<file path="src/rtl/io_pkg.sv">
// Shared constants for the memory-mapped switch input block: read address selects and default port width.
package io_pkg;

    localparam int IO_WIDTH_DEFAULT = 5;

    // Selects compare against addr[7:2]
    localparam logic [5:0] IO_SEL_PORT0  = 6'b110000;
    localparam logic [5:0] IO_SEL_PORT1  = 6'b110001;
    localparam logic [5:0] IO_SEL_STATUS = 6'b110010;

endpackage

</file>
<file path="src/rtl/io_debounce.sv">
// One switch port: two-flop synchroniser followed by a tick-driven debouncer.
// chg is a combinational strobe, high in the cycle whose edge loads a new stable value.
module io_debounce
    import io_pkg::*;
#(
    parameter int WIDTH      = IO_WIDTH_DEFAULT,
    parameter int STABLE_CNT = 4
) (
    input  logic             clock,
    input  logic             resetn,
    input  logic             tick,
    input  logic [WIDTH-1:0] raw,
    output logic [WIDTH-1:0] stable,
    output logic             chg
);

    localparam int CW = $clog2(STABLE_CNT + 1);

    logic [WIDTH-1:0] sync1;
    logic [WIDTH-1:0] sync2;
    logic [WIDTH-1:0] cand;
    logic [WIDTH-1:0] cand_nxt;
    logic [WIDTH-1:0] stable_q;
    logic [CW-1:0]    cnt;
    logic [CW-1:0]    cnt_nxt;
    logic             accept;

    always_ff @(posedge clock or negedge resetn) begin
        if (!resetn) begin
            sync1 <= '0;
            sync2 <= '0;
        end else begin
            sync1 <= raw;
            sync2 <= sync1;
        end
    end

    // Count of consecutive ticks that have seen cand; saturates once accepted
    always_comb begin
        cand_nxt = cand;
        cnt_nxt  = cnt;
        if (sync2 != cand) begin
            cand_nxt = sync2;
            cnt_nxt  = CW'(1);
        end else if (cnt < CW'(STABLE_CNT)) begin
            cnt_nxt = cnt + CW'(1);
        end
    end

    assign accept = tick && (cnt_nxt == CW'(STABLE_CNT)) && (cand_nxt != stable_q);

    always_ff @(posedge clock or negedge resetn) begin
        if (!resetn) begin
            cand     <= '0;
            cnt      <= '0;
            stable_q <= '0;
        end else if (tick) begin
            cand <= cand_nxt;
            cnt  <= cnt_nxt;
            if (accept) begin
                stable_q <= cand_nxt;
            end
        end
    end

    assign stable = stable_q;
    assign chg    = accept;

endmodule

</file>
<file path="src/rtl/io_input_scan_ctrl.sv">
// Switch input scanner for the CPU I/O space: scan prescaler, two debounced ports,
// sticky change flags with read-to-clear, and a registered strobe/ready read port.
module io_input_scan_ctrl
    import io_pkg::*;
#(
    parameter int WIDTH      = IO_WIDTH_DEFAULT,
    parameter int SCAN_DIV   = 50000,
    parameter int STABLE_CNT = 4
) (
    input  logic             clock,
    input  logic             resetn,
    input  logic [WIDTH-1:0] in_port0,
    input  logic [WIDTH-1:0] in_port1,
    input  logic [31:0]      addr,
    input  logic             io_rd,
    output logic [31:0]      io_read_data,
    output logic             io_ready,
    output logic             irq
);

    localparam int PW = (SCAN_DIV > 1) ? $clog2(SCAN_DIV) : 1;

    logic [PW-1:0]    pre_cnt;
    logic             tick;
    logic [WIDTH-1:0] stable0;
    logic [WIDTH-1:0] stable1;
    logic             chg0_set;
    logic             chg1_set;
    logic             chg0_q;
    logic             chg1_q;
    logic [5:0]       sel;
    logic             rd_status;
    logic [31:0]      rd_mux;
    logic             addr_unused;

    assign tick = (pre_cnt == PW'(SCAN_DIV - 1));

    always_ff @(posedge clock or negedge resetn) begin
        if (!resetn) begin
            pre_cnt <= '0;
        end else if (tick) begin
            pre_cnt <= '0;
        end else begin
            pre_cnt <= pre_cnt + PW'(1);
        end
    end

    io_debounce #(
        .WIDTH      (WIDTH),
        .STABLE_CNT (STABLE_CNT)
    ) u_db0 (
        .clock  (clock),
        .resetn (resetn),
        .tick   (tick),
        .raw    (in_port0),
        .stable (stable0),
        .chg    (chg0_set)
    );

    io_debounce #(
        .WIDTH      (WIDTH),
        .STABLE_CNT (STABLE_CNT)
    ) u_db1 (
        .clock  (clock),
        .resetn (resetn),
        .tick   (tick),
        .raw    (in_port1),
        .stable (stable1),
        .chg    (chg1_set)
    );

    assign sel         = addr[7:2];
    assign addr_unused = ^{addr[31:8], addr[1:0]};
    assign rd_status   = io_rd && (sel == IO_SEL_STATUS);

    // A new change arriving on the clearing read wins over the clear
    always_ff @(posedge clock or negedge resetn) begin
        if (!resetn) begin
            chg0_q <= 1'b0;
            chg1_q <= 1'b0;
        end else begin
            chg0_q <= chg0_set | (chg0_q & ~rd_status);
            chg1_q <= chg1_set | (chg1_q & ~rd_status);
        end
    end

    always_comb begin
        rd_mux = '0;
        case (sel)
            IO_SEL_PORT0:  rd_mux = 32'(stable0);
            IO_SEL_PORT1:  rd_mux = 32'(stable1);
            IO_SEL_STATUS: rd_mux = {30'b0, chg1_q, chg0_q};
            default:       rd_mux = '0;
        endcase
    end

    always_ff @(posedge clock or negedge resetn) begin
        if (!resetn) begin
            io_read_data <= '0;
            io_ready     <= 1'b0;
        end else begin
            io_ready <= io_rd;
            if (io_rd) begin
                io_read_data <= rd_mux;
            end
        end
    end

    assign irq = chg0_q | chg1_q;

endmodule

</file>
<file path="config.mk">
export PLATFORM = ihp-sg13g2
export DESIGN_NAME = io_input_scan_ctrl
export DESIGN_NICKNAME = d
export VERILOG_FILES = /design/src/rtl/io_pkg.sv /design/src/rtl/io_debounce.sv /design/src/rtl/io_input_scan_ctrl.sv
export SDC_FILE = /design/constraint.sdc
export NUM_CORES = 1
export LEC_CHECK = 0
export ABC_AREA = 1
export BUFFER_PORTS_ARGS = -buffer_cell sg13g2_buf_4
export CAP_MARGIN = 20
export CORE_MARGIN = 24
export CORE_UTILIZATION = 58
export DETAILED_ROUTE_END_ITERATION = 7
export PLACE_DENSITY_LB_ADDON = 0.1
export SKIP_LAST_GASP = 1
export SLEW_MARGIN = 20
export SYNTH_ARGS = -nofsm -noshare
export SYNTH_HDL_FRONTEND = slang
export SYNTH_HIERARCHICAL = 1
export SYNTH_SLANG_ARGS = --single-unit
</file>
<file path="constraint.sdc">
create_clock -name clock -period 3 [get_ports clock]
set_input_delay 0.15 -clock clock [delete_from_list [all_inputs] [get_ports clock]]
set_output_delay 0.15 -clock clock [all_outputs]
set_load 0.01 [all_outputs]
</file>
==> metrics, run 1 <==
Antenna Cells=0; port buffer count=25; # nets final=451; Fin. Hold Viols=0; Max Buffers Root-to-Sink=2; Synth Flop Type=dfrbpq_1; Final Max Slew Viols=0; # IOs=79; hold path start=addr[2]; DIE AREA=21900 um2; largest net degree at the start of global routing=17; Hold Crit Class=in2reg; tap cells=0; RSZ-0062 raised after global routing=false; Layout area overhead=18.6%; Peak VDD IR=2.57 mV; Detailed Place HPWL=6410 um; initial DRC count=160; Syn. warnings=5; initial antenna violation count=0; leakage=0.206 uW; die width=148 um; TritonCTS Buffers=17; #FFs+latches synth=70; Worst-path clk slew=30 ps; first-pass GRT wire length=13600 um; Skew-Pair Late Insertion Delay=330 ps; antenna-violating nets left=0; Reg2Reg Depth=11; Post-CTS Setup Repair Bufs=0; most common cell after layout, fill and taps aside=dfrbpq_1; reg2reg setup slack=1210 ps; Pwr Total=2010 uW; syn_area_per_cell=17.1 um2; Initial Utilization=61.5%; drt first pass iters=4; area share of the largest cell type after synthesis=59.1%; part of the cycle the worst path needs=59.8%; crit path capture type=flop; Total Routing Usage GR=5.60%; RePlAce Congestion=0.508; Mapped Cells=339; Post-Route WL=8250 um; max-fanout violation count=1; WHS Endpoint=io_read_data[2]$_DFFE_PN0P_; Least-Margin Pin Slew=267 ps; total number of vias=2201; Startpoint Class=flop; synthesized area=5810 um2; CTS root buf=buf_4; Worst EP arrival=1990 ps; Distinct cells, synth=28; setup TNS=0 ps; Seq/Total Area, Yosys=59.1%; vias per cell=5.32; status=complete, but fails checks; post-synth top area cell=dfrbpq_1; endpoints failing setup=0; PwrDens=292 nW/um2; worst hold path depth=4; Fmax=557 MHz; H-tree level count=4; Worst EP required=3190 ps; FF-to-FF Start=pre_cnt[0]$_DFF_PN0_; fraction of layout instances using a drive strength above 1=15.2%; skew final=3.92 ps; Worst slew margin=89.4%; Die Ht=148 um; CTS tree=built; synth top area cells=dfrbpq_1 59%, nand2_1 5.8%, xnor2_1 4.0%; Routed WL per cell=19.9 um; max-cap check violation count=0; Std-Cell Rows=25; crit-path max FO=8; GRT overflow=0; clock sinks=70; most frequent cells in the layout=70 x dfrbpq_1, 46 x nand2_1, 43 x inv_1; vias in the first global route=2230; Core Area=9430 um2; failing checks=max-fanout violations; # DRC=0; Crit Path Category=reg2reg; worst flop-to-flop path endpoint=chg1_q$_DFF_PN0_; min cycle time layout=1790 ps
state kept, by name (all words and copies together) (netlist names), 3 cells and up:
name,cells
u_db0/sync1,5
u_db1/cand,5
u_db1/stable,5
u_db1/sync2,5
pre_cnt,16
u_db1/sync1,5
u_db0/stable,5
u_db0/sync2,5
u_db0/cnt,3
io_read_data,5
u_db0/cand,5
u_db1/cnt,3
kinds of logic after synthesis:
kind of cell           synth area share, %
AND/OR/NAND/NOR                       22.1
flip-flops                            59.1
XOR/XNOR                              5.25
other                                0.125
multiplexers                          1.59
buffers and inverters                 7.47
AO/OA/AOI/OAI                         4.40
power breakdown:
group          switching (uW)  internal [uW]
registers                8.21           1270
logic                    40.9           37.9
clock network             246            411
total                     295           1720
metal layers:
layer	global-route usage [%]	vias to the layer above	wire length, um
Metal1	-	1227	-
Metal2	14.4	935	4390
Metal3	8.63	39	3650
Metal4	0	0	202
Metal5	0	-	0
through the flow:
step	instances	cell area [um2]	utilization (%)	hold slack (ps)	setup slack (ps)
3_3_place_gp	375	6240	66.2	184	1240
2_1_floorplan	365	5990	-	182	1540
3_5_place_dp	375	6240	66.2	184	1190
6_report	414	6880	73.0	128	1210
5_1_grt	414	6880	73.0	118	921
4_1_cts	413	6870	72.8	14.0	1160
Yosys cell counts (4+ instances only):
| library cell | instances |
|---|---|
| dfrbpq_1 | 70 |
| nand2_1 | 46 |
| inv_1 | 33 |
| buf_1 | 29 |
| nor2_1 | 27 |
| nand3_1 | 22 |
| nor2b_1 | 16 |
| xnor2_1 | 16 |
| a21oi_1 | 11 |
| nor3_1 | 10 |
| o21ai_1 | 10 |
| a22oi_1 | 6 |
| nand2_2 | 6 |
| xor2_1 | 5 |
| inv_2 | 4 |
| mux2_1 | 4 |
| nand4_1 | 4 |
| nor3_2 | 4 |
critical path, stage by stage, from the launching register on:
cell and delay, ps:
dfrbpq_1 210, nand2_2 90, nor3_2 150, nand4_1 220, inv_1 150, buf_1 220, nand2_1 110, nor2_2 140
nand3_1 240, inv_1 70, inv_1 40, o21ai_1 40
area by class of cell:
cell class,count,area (um2)
Sequential cell,70,3430
Multi-Input combinational cell,201,1940
Tie cell,27,196
Fill cell,406,2550
Clock buffer,17,392
Timing Repair Buffer,52,668
Clock inverter,10,54.4
Inverter,37,209
worst max-delay path by stage:
stage	cells after the start	to	startpoint	slack [ps]
6_report	11	chg1_q$_DFF_PN0_	pre_cnt[0]$_DFF_PN0_	1210
5_1_grt	11	chg1_q$_DFF_PN0_	pre_cnt[0]$_DFF_PN0_	920
4_1_cts	11	chg1_q$_DFF_PN0_	pre_cnt[0]$_DFF_PN0_	1160
3_5_place_dp	11	chg1_q$_DFF_PN0_	pre_cnt[0]$_DFF_PN0_	1190
3_3_place_gp	11	chg1_q$_DFF_PN0_	pre_cnt[0]$_DFF_PN0_	1240
2_1_floorplan	12	chg0_q$_DFF_PN0_	pre_cnt[0]$_DFF_PN0_	1540
what timing repair did:
item,4_1_cts,5_1_grt
endpoints found under the hold margin,11,2
hold buffers,11,1
gates resized for setup,0,0
(Power assumes the default switching activity.)
==> run 2, diff against run 1 <==
--- a/config.mk
+++ b/config.mk
@@ -5,11 +5,11 @@
 export SDC_FILE = /design/constraint.sdc
 export NUM_CORES = 1
 export LEC_CHECK = 0
-export ABC_AREA = 1
+export ABC_AREA = 0
 export BUFFER_PORTS_ARGS = -buffer_cell sg13g2_buf_4
 export CAP_MARGIN = 20
 export CORE_MARGIN = 24
-export CORE_UTILIZATION = 58
+export CORE_UTILIZATION = 48
 export DETAILED_ROUTE_END_ITERATION = 7
 export PLACE_DENSITY_LB_ADDON = 0.1
 export SKIP_LAST_GASP = 1
==> constraint.sdc (replaced) <==
create_clock -name clock -period 1.5 [get_ports clock]
set_input_delay 0.075 -clock clock [delete_from_list [all_inputs] [get_ports clock]]
set_output_delay 0.075 -clock clock [all_outputs]
set_load 0.01 [all_outputs]
==> metrics, run 2 <==
status=complete, but fails checks; failing checks=max-fanout violations; WHS Endpoint=io_read_data[0]$_DFFE_PN0P_; # IOs=79 (unchanged); initial DRC count=73 (-54%); Worst EP required=1710 ps (-1480 ps); Crit Path Category=reg2reg; Hold Crit Class=in2reg; Routed WL per cell=22.7 um (+14%); die width=156 um (+5.6%); Die Ht=156 um (+5.6%); most frequent cells in the layout=70 x dfrbpq_1, 27 x tielo, 26 x buf_4; worst setup margin=149 ps (-1060 ps); final instance area=6740 um2 (-2.1%); Startpoint Class=flop; Fin. Hold Viols=0 (unchanged); cts repair resizes=0 (unchanged); # DRC=0 (unchanged); vias per cell=5.32 (+0.16%); total placed instance area=6060 um2 (-2.9%); Post-Route WL=7890 um (-4.3%); Least-Margin Pin Slew=236 ps (-30.9 ps); Worst-path clk slew=30 ps (about the same); Cells after DPL=307 (-18%); tap cells=0 (unchanged); DIE AREA=24400 um2 (+12%); hold path start=addr[3]; min cycle time layout=1350 ps (-444 ps); #FFs+latches synth=70 (unchanged); pre-CTS setup slack=130 ps (-1060 ps); FF-to-FF Start=pre_cnt[6]$_DFF_PN0_; setup TNS=0 ps (unchanged); RSZ-0062 raised after global routing=false; Fmax=740 MHz (+33%); Post-CTS Setup Repair Bufs=0 (unchanged); Mapped Cells=270 (-20%); Total Routing Usage GR=4.81% (-0.79 points); max-fanout violation count=1 (unchanged); CTS tree=built; Final Max Slew Viols=0 (unchanged); area share of the largest cell type after synthesis=60.9% (+1.8 points); CTS root buf=buf_4; Skew-Pair Late Insertion Delay=330 ps (about the same); Worst slew margin=90.6% (+1.2 points); part of the cycle the worst path needs=90.0% (+30 points); hold_buf cts=14 (+3); Max Buffers Root-to-Sink=2 (unchanged); Distinct cells, synth=26 (-7.1%); drt first pass iters=4 (unchanged); RePlAce Congestion=0.514 (+1.2%); first-pass GRT wire length=12700 um (-6.8%); H-tree level count=4 (unchanged); Peak VDD IR=8.31 mV (+220%); total number of vias=1853 (-16%); Detailed Place HPWL=5940 um (-7.3%); worst flop-to-flop path endpoint=u_db0/cand[2]$_DFFE_PN0P_; fraction of layout instances using a drive strength above 1=15.2% (about the same); Initial Utilization=49.3% (-12 points); antenna-violating nets left=0 (unchanged); Std-Cell Rows=28 (+12%); skew final=3.63 ps (-0.286 ps); worst hold path depth=4 (unchanged); initial antenna violation count=0 (unchanged); synth top area cells=dfrbpq_1 61%, mux2_1 7.1%, xnor2_1 5.2%; Syn. warnings=5 (unchanged); crit-path max FO=8 (unchanged); Seq/Total Area, Yosys=60.9% (+1.8 points); endpoints failing setup=0 (unchanged); synthesized area=5640 um2 (-2.9%); fin cells=348 (-16%); syn_area_per_cell=20.9 um2 (+22%); synth cell count leaders=70 x dfrbpq_1, 30 x buf_1, 22 x mux2_1; Layout area overhead=19.5%; post-synth top area cell=dfrbpq_1; Antenna Cells=0 (unchanged); # nets final=385 (-15%); Core Area=11400 um2 (+21%); Reg2Reg Depth=6 (-5); PwrDens=590 nW/um2 (+100%); clock sinks=70 (unchanged); max-cap check violation count=0 (unchanged); reg2reg setup slack=150 ps (-1060 ps); port buffer count=25 (unchanged); vias in the first global route=2043 (-8.4%); flip-flop count of the largest register after layout=16 (unchanged); Worst EP arrival=1560 ps (-430 ps); leakage=0.337 uW (+63%); largest net degree at the start of global routing=17 (unchanged); TritonCTS Buffers=17 (unchanged); crit path capture type=flop; Fin Hold WS=30.3 ps (-97.9 ps); most common cell in the netlist=dfrbpq_1; most common cell after layout, fill and taps aside=dfrbpq_1; GRT overflow=0 (unchanged); Synth Flop Type=dfrbpq_1; Biggest register=pre_cnt
[run 2: cell types whose count changed after synthesis, sizes merged, moves of 11 or more]
cell / delta
nand2: -46
nor2: -15
nand3: -11
nor2b: -13
mux2: +20
inv: -23
[run 2: per-stage QoR]
step           util (%)  power (uW)
6_report           58.9        3970
3_3_place_gp       53.0        2650
5_1_grt            58.9        4100
2_1_floorplan         -        2610
3_5_place_dp       53.0        2650
4_1_cts            58.9        4010
[run 2: power by group]
group,switching [uW],internal (uW)
sequential,12.9,2520
combinational,59.7,61.0
clock,496,822
total,569,3400
[run 2: cells by family after synthesis]
group / count (synthesis) / share of synthesized area (%)
flops: 70 / 60.9
other cells: 1 / 0.129
xor+xnor: 35 / 9.02
mux: 25 / 8.15
simple gates: 72 / 12.1
buf+inv: 48 / 6.25
compound gates: 19 / 3.51
[run 2: per-layer routing]
layer / vias to the layer above / global-route usage, % / routed length, um
Metal5: - / 0 / 0
Metal4: 0 / 0 / 95
Metal3: 20 / 7.83 / 3520
Metal2: 775 / 11.9 / 4270
Metal1: 1058 / - / -
[run 2: how the worst max path moves through the flow]
| stage | depth (start not counted) | startpoint | slack (ps) | endpoint |
|---|---|---|---|---|
| after global routing | 7 | pre_cnt[9]$_DFF_PN0_ | 4 | chg1_q$_DFF_PN0_ |
| after CTS | 6 | pre_cnt[6]$_DFF_PN0_ | 130 | u_db0/cand[2]$_DFFE_PN0P_ |
| after global placement | 6 | pre_cnt[6]$_DFF_PN0_ | 150 | u_db0/cand[2]$_DFFE_PN0P_ |
| after detailed placement | 7 | pre_cnt[6]$_DFF_PN0_ | 130 | u_db0/cnt[2]$_DFFE_PN0P_ |
| final | 6 | pre_cnt[6]$_DFF_PN0_ | 150 | u_db0/cand[2]$_DFFE_PN0P_ |
| after floorplan | 7 | pre_cnt[0]$_DFF_PN0_ | 190 | u_db0/stable[1]$_DFFE_PN0P_ |
[run 2: critical path, stage by stage, from the launching register on]
cell and delay [ps]:
dfrbpq_1 180, inv_1 60, nor4_1 170, and4_1 310, buf_2 160, buf_2 150, mux2_2 200
[run 2: layout make-up]
cell class,count,area [um2]
fillers,587,4690
flip-flops and latches,70,3430
multi-input cells,151,1850
repair buffers,59,742
clock buffers,17,392
tie cells,27,196
inverters,14,76.2
clock inverters,10,54.4
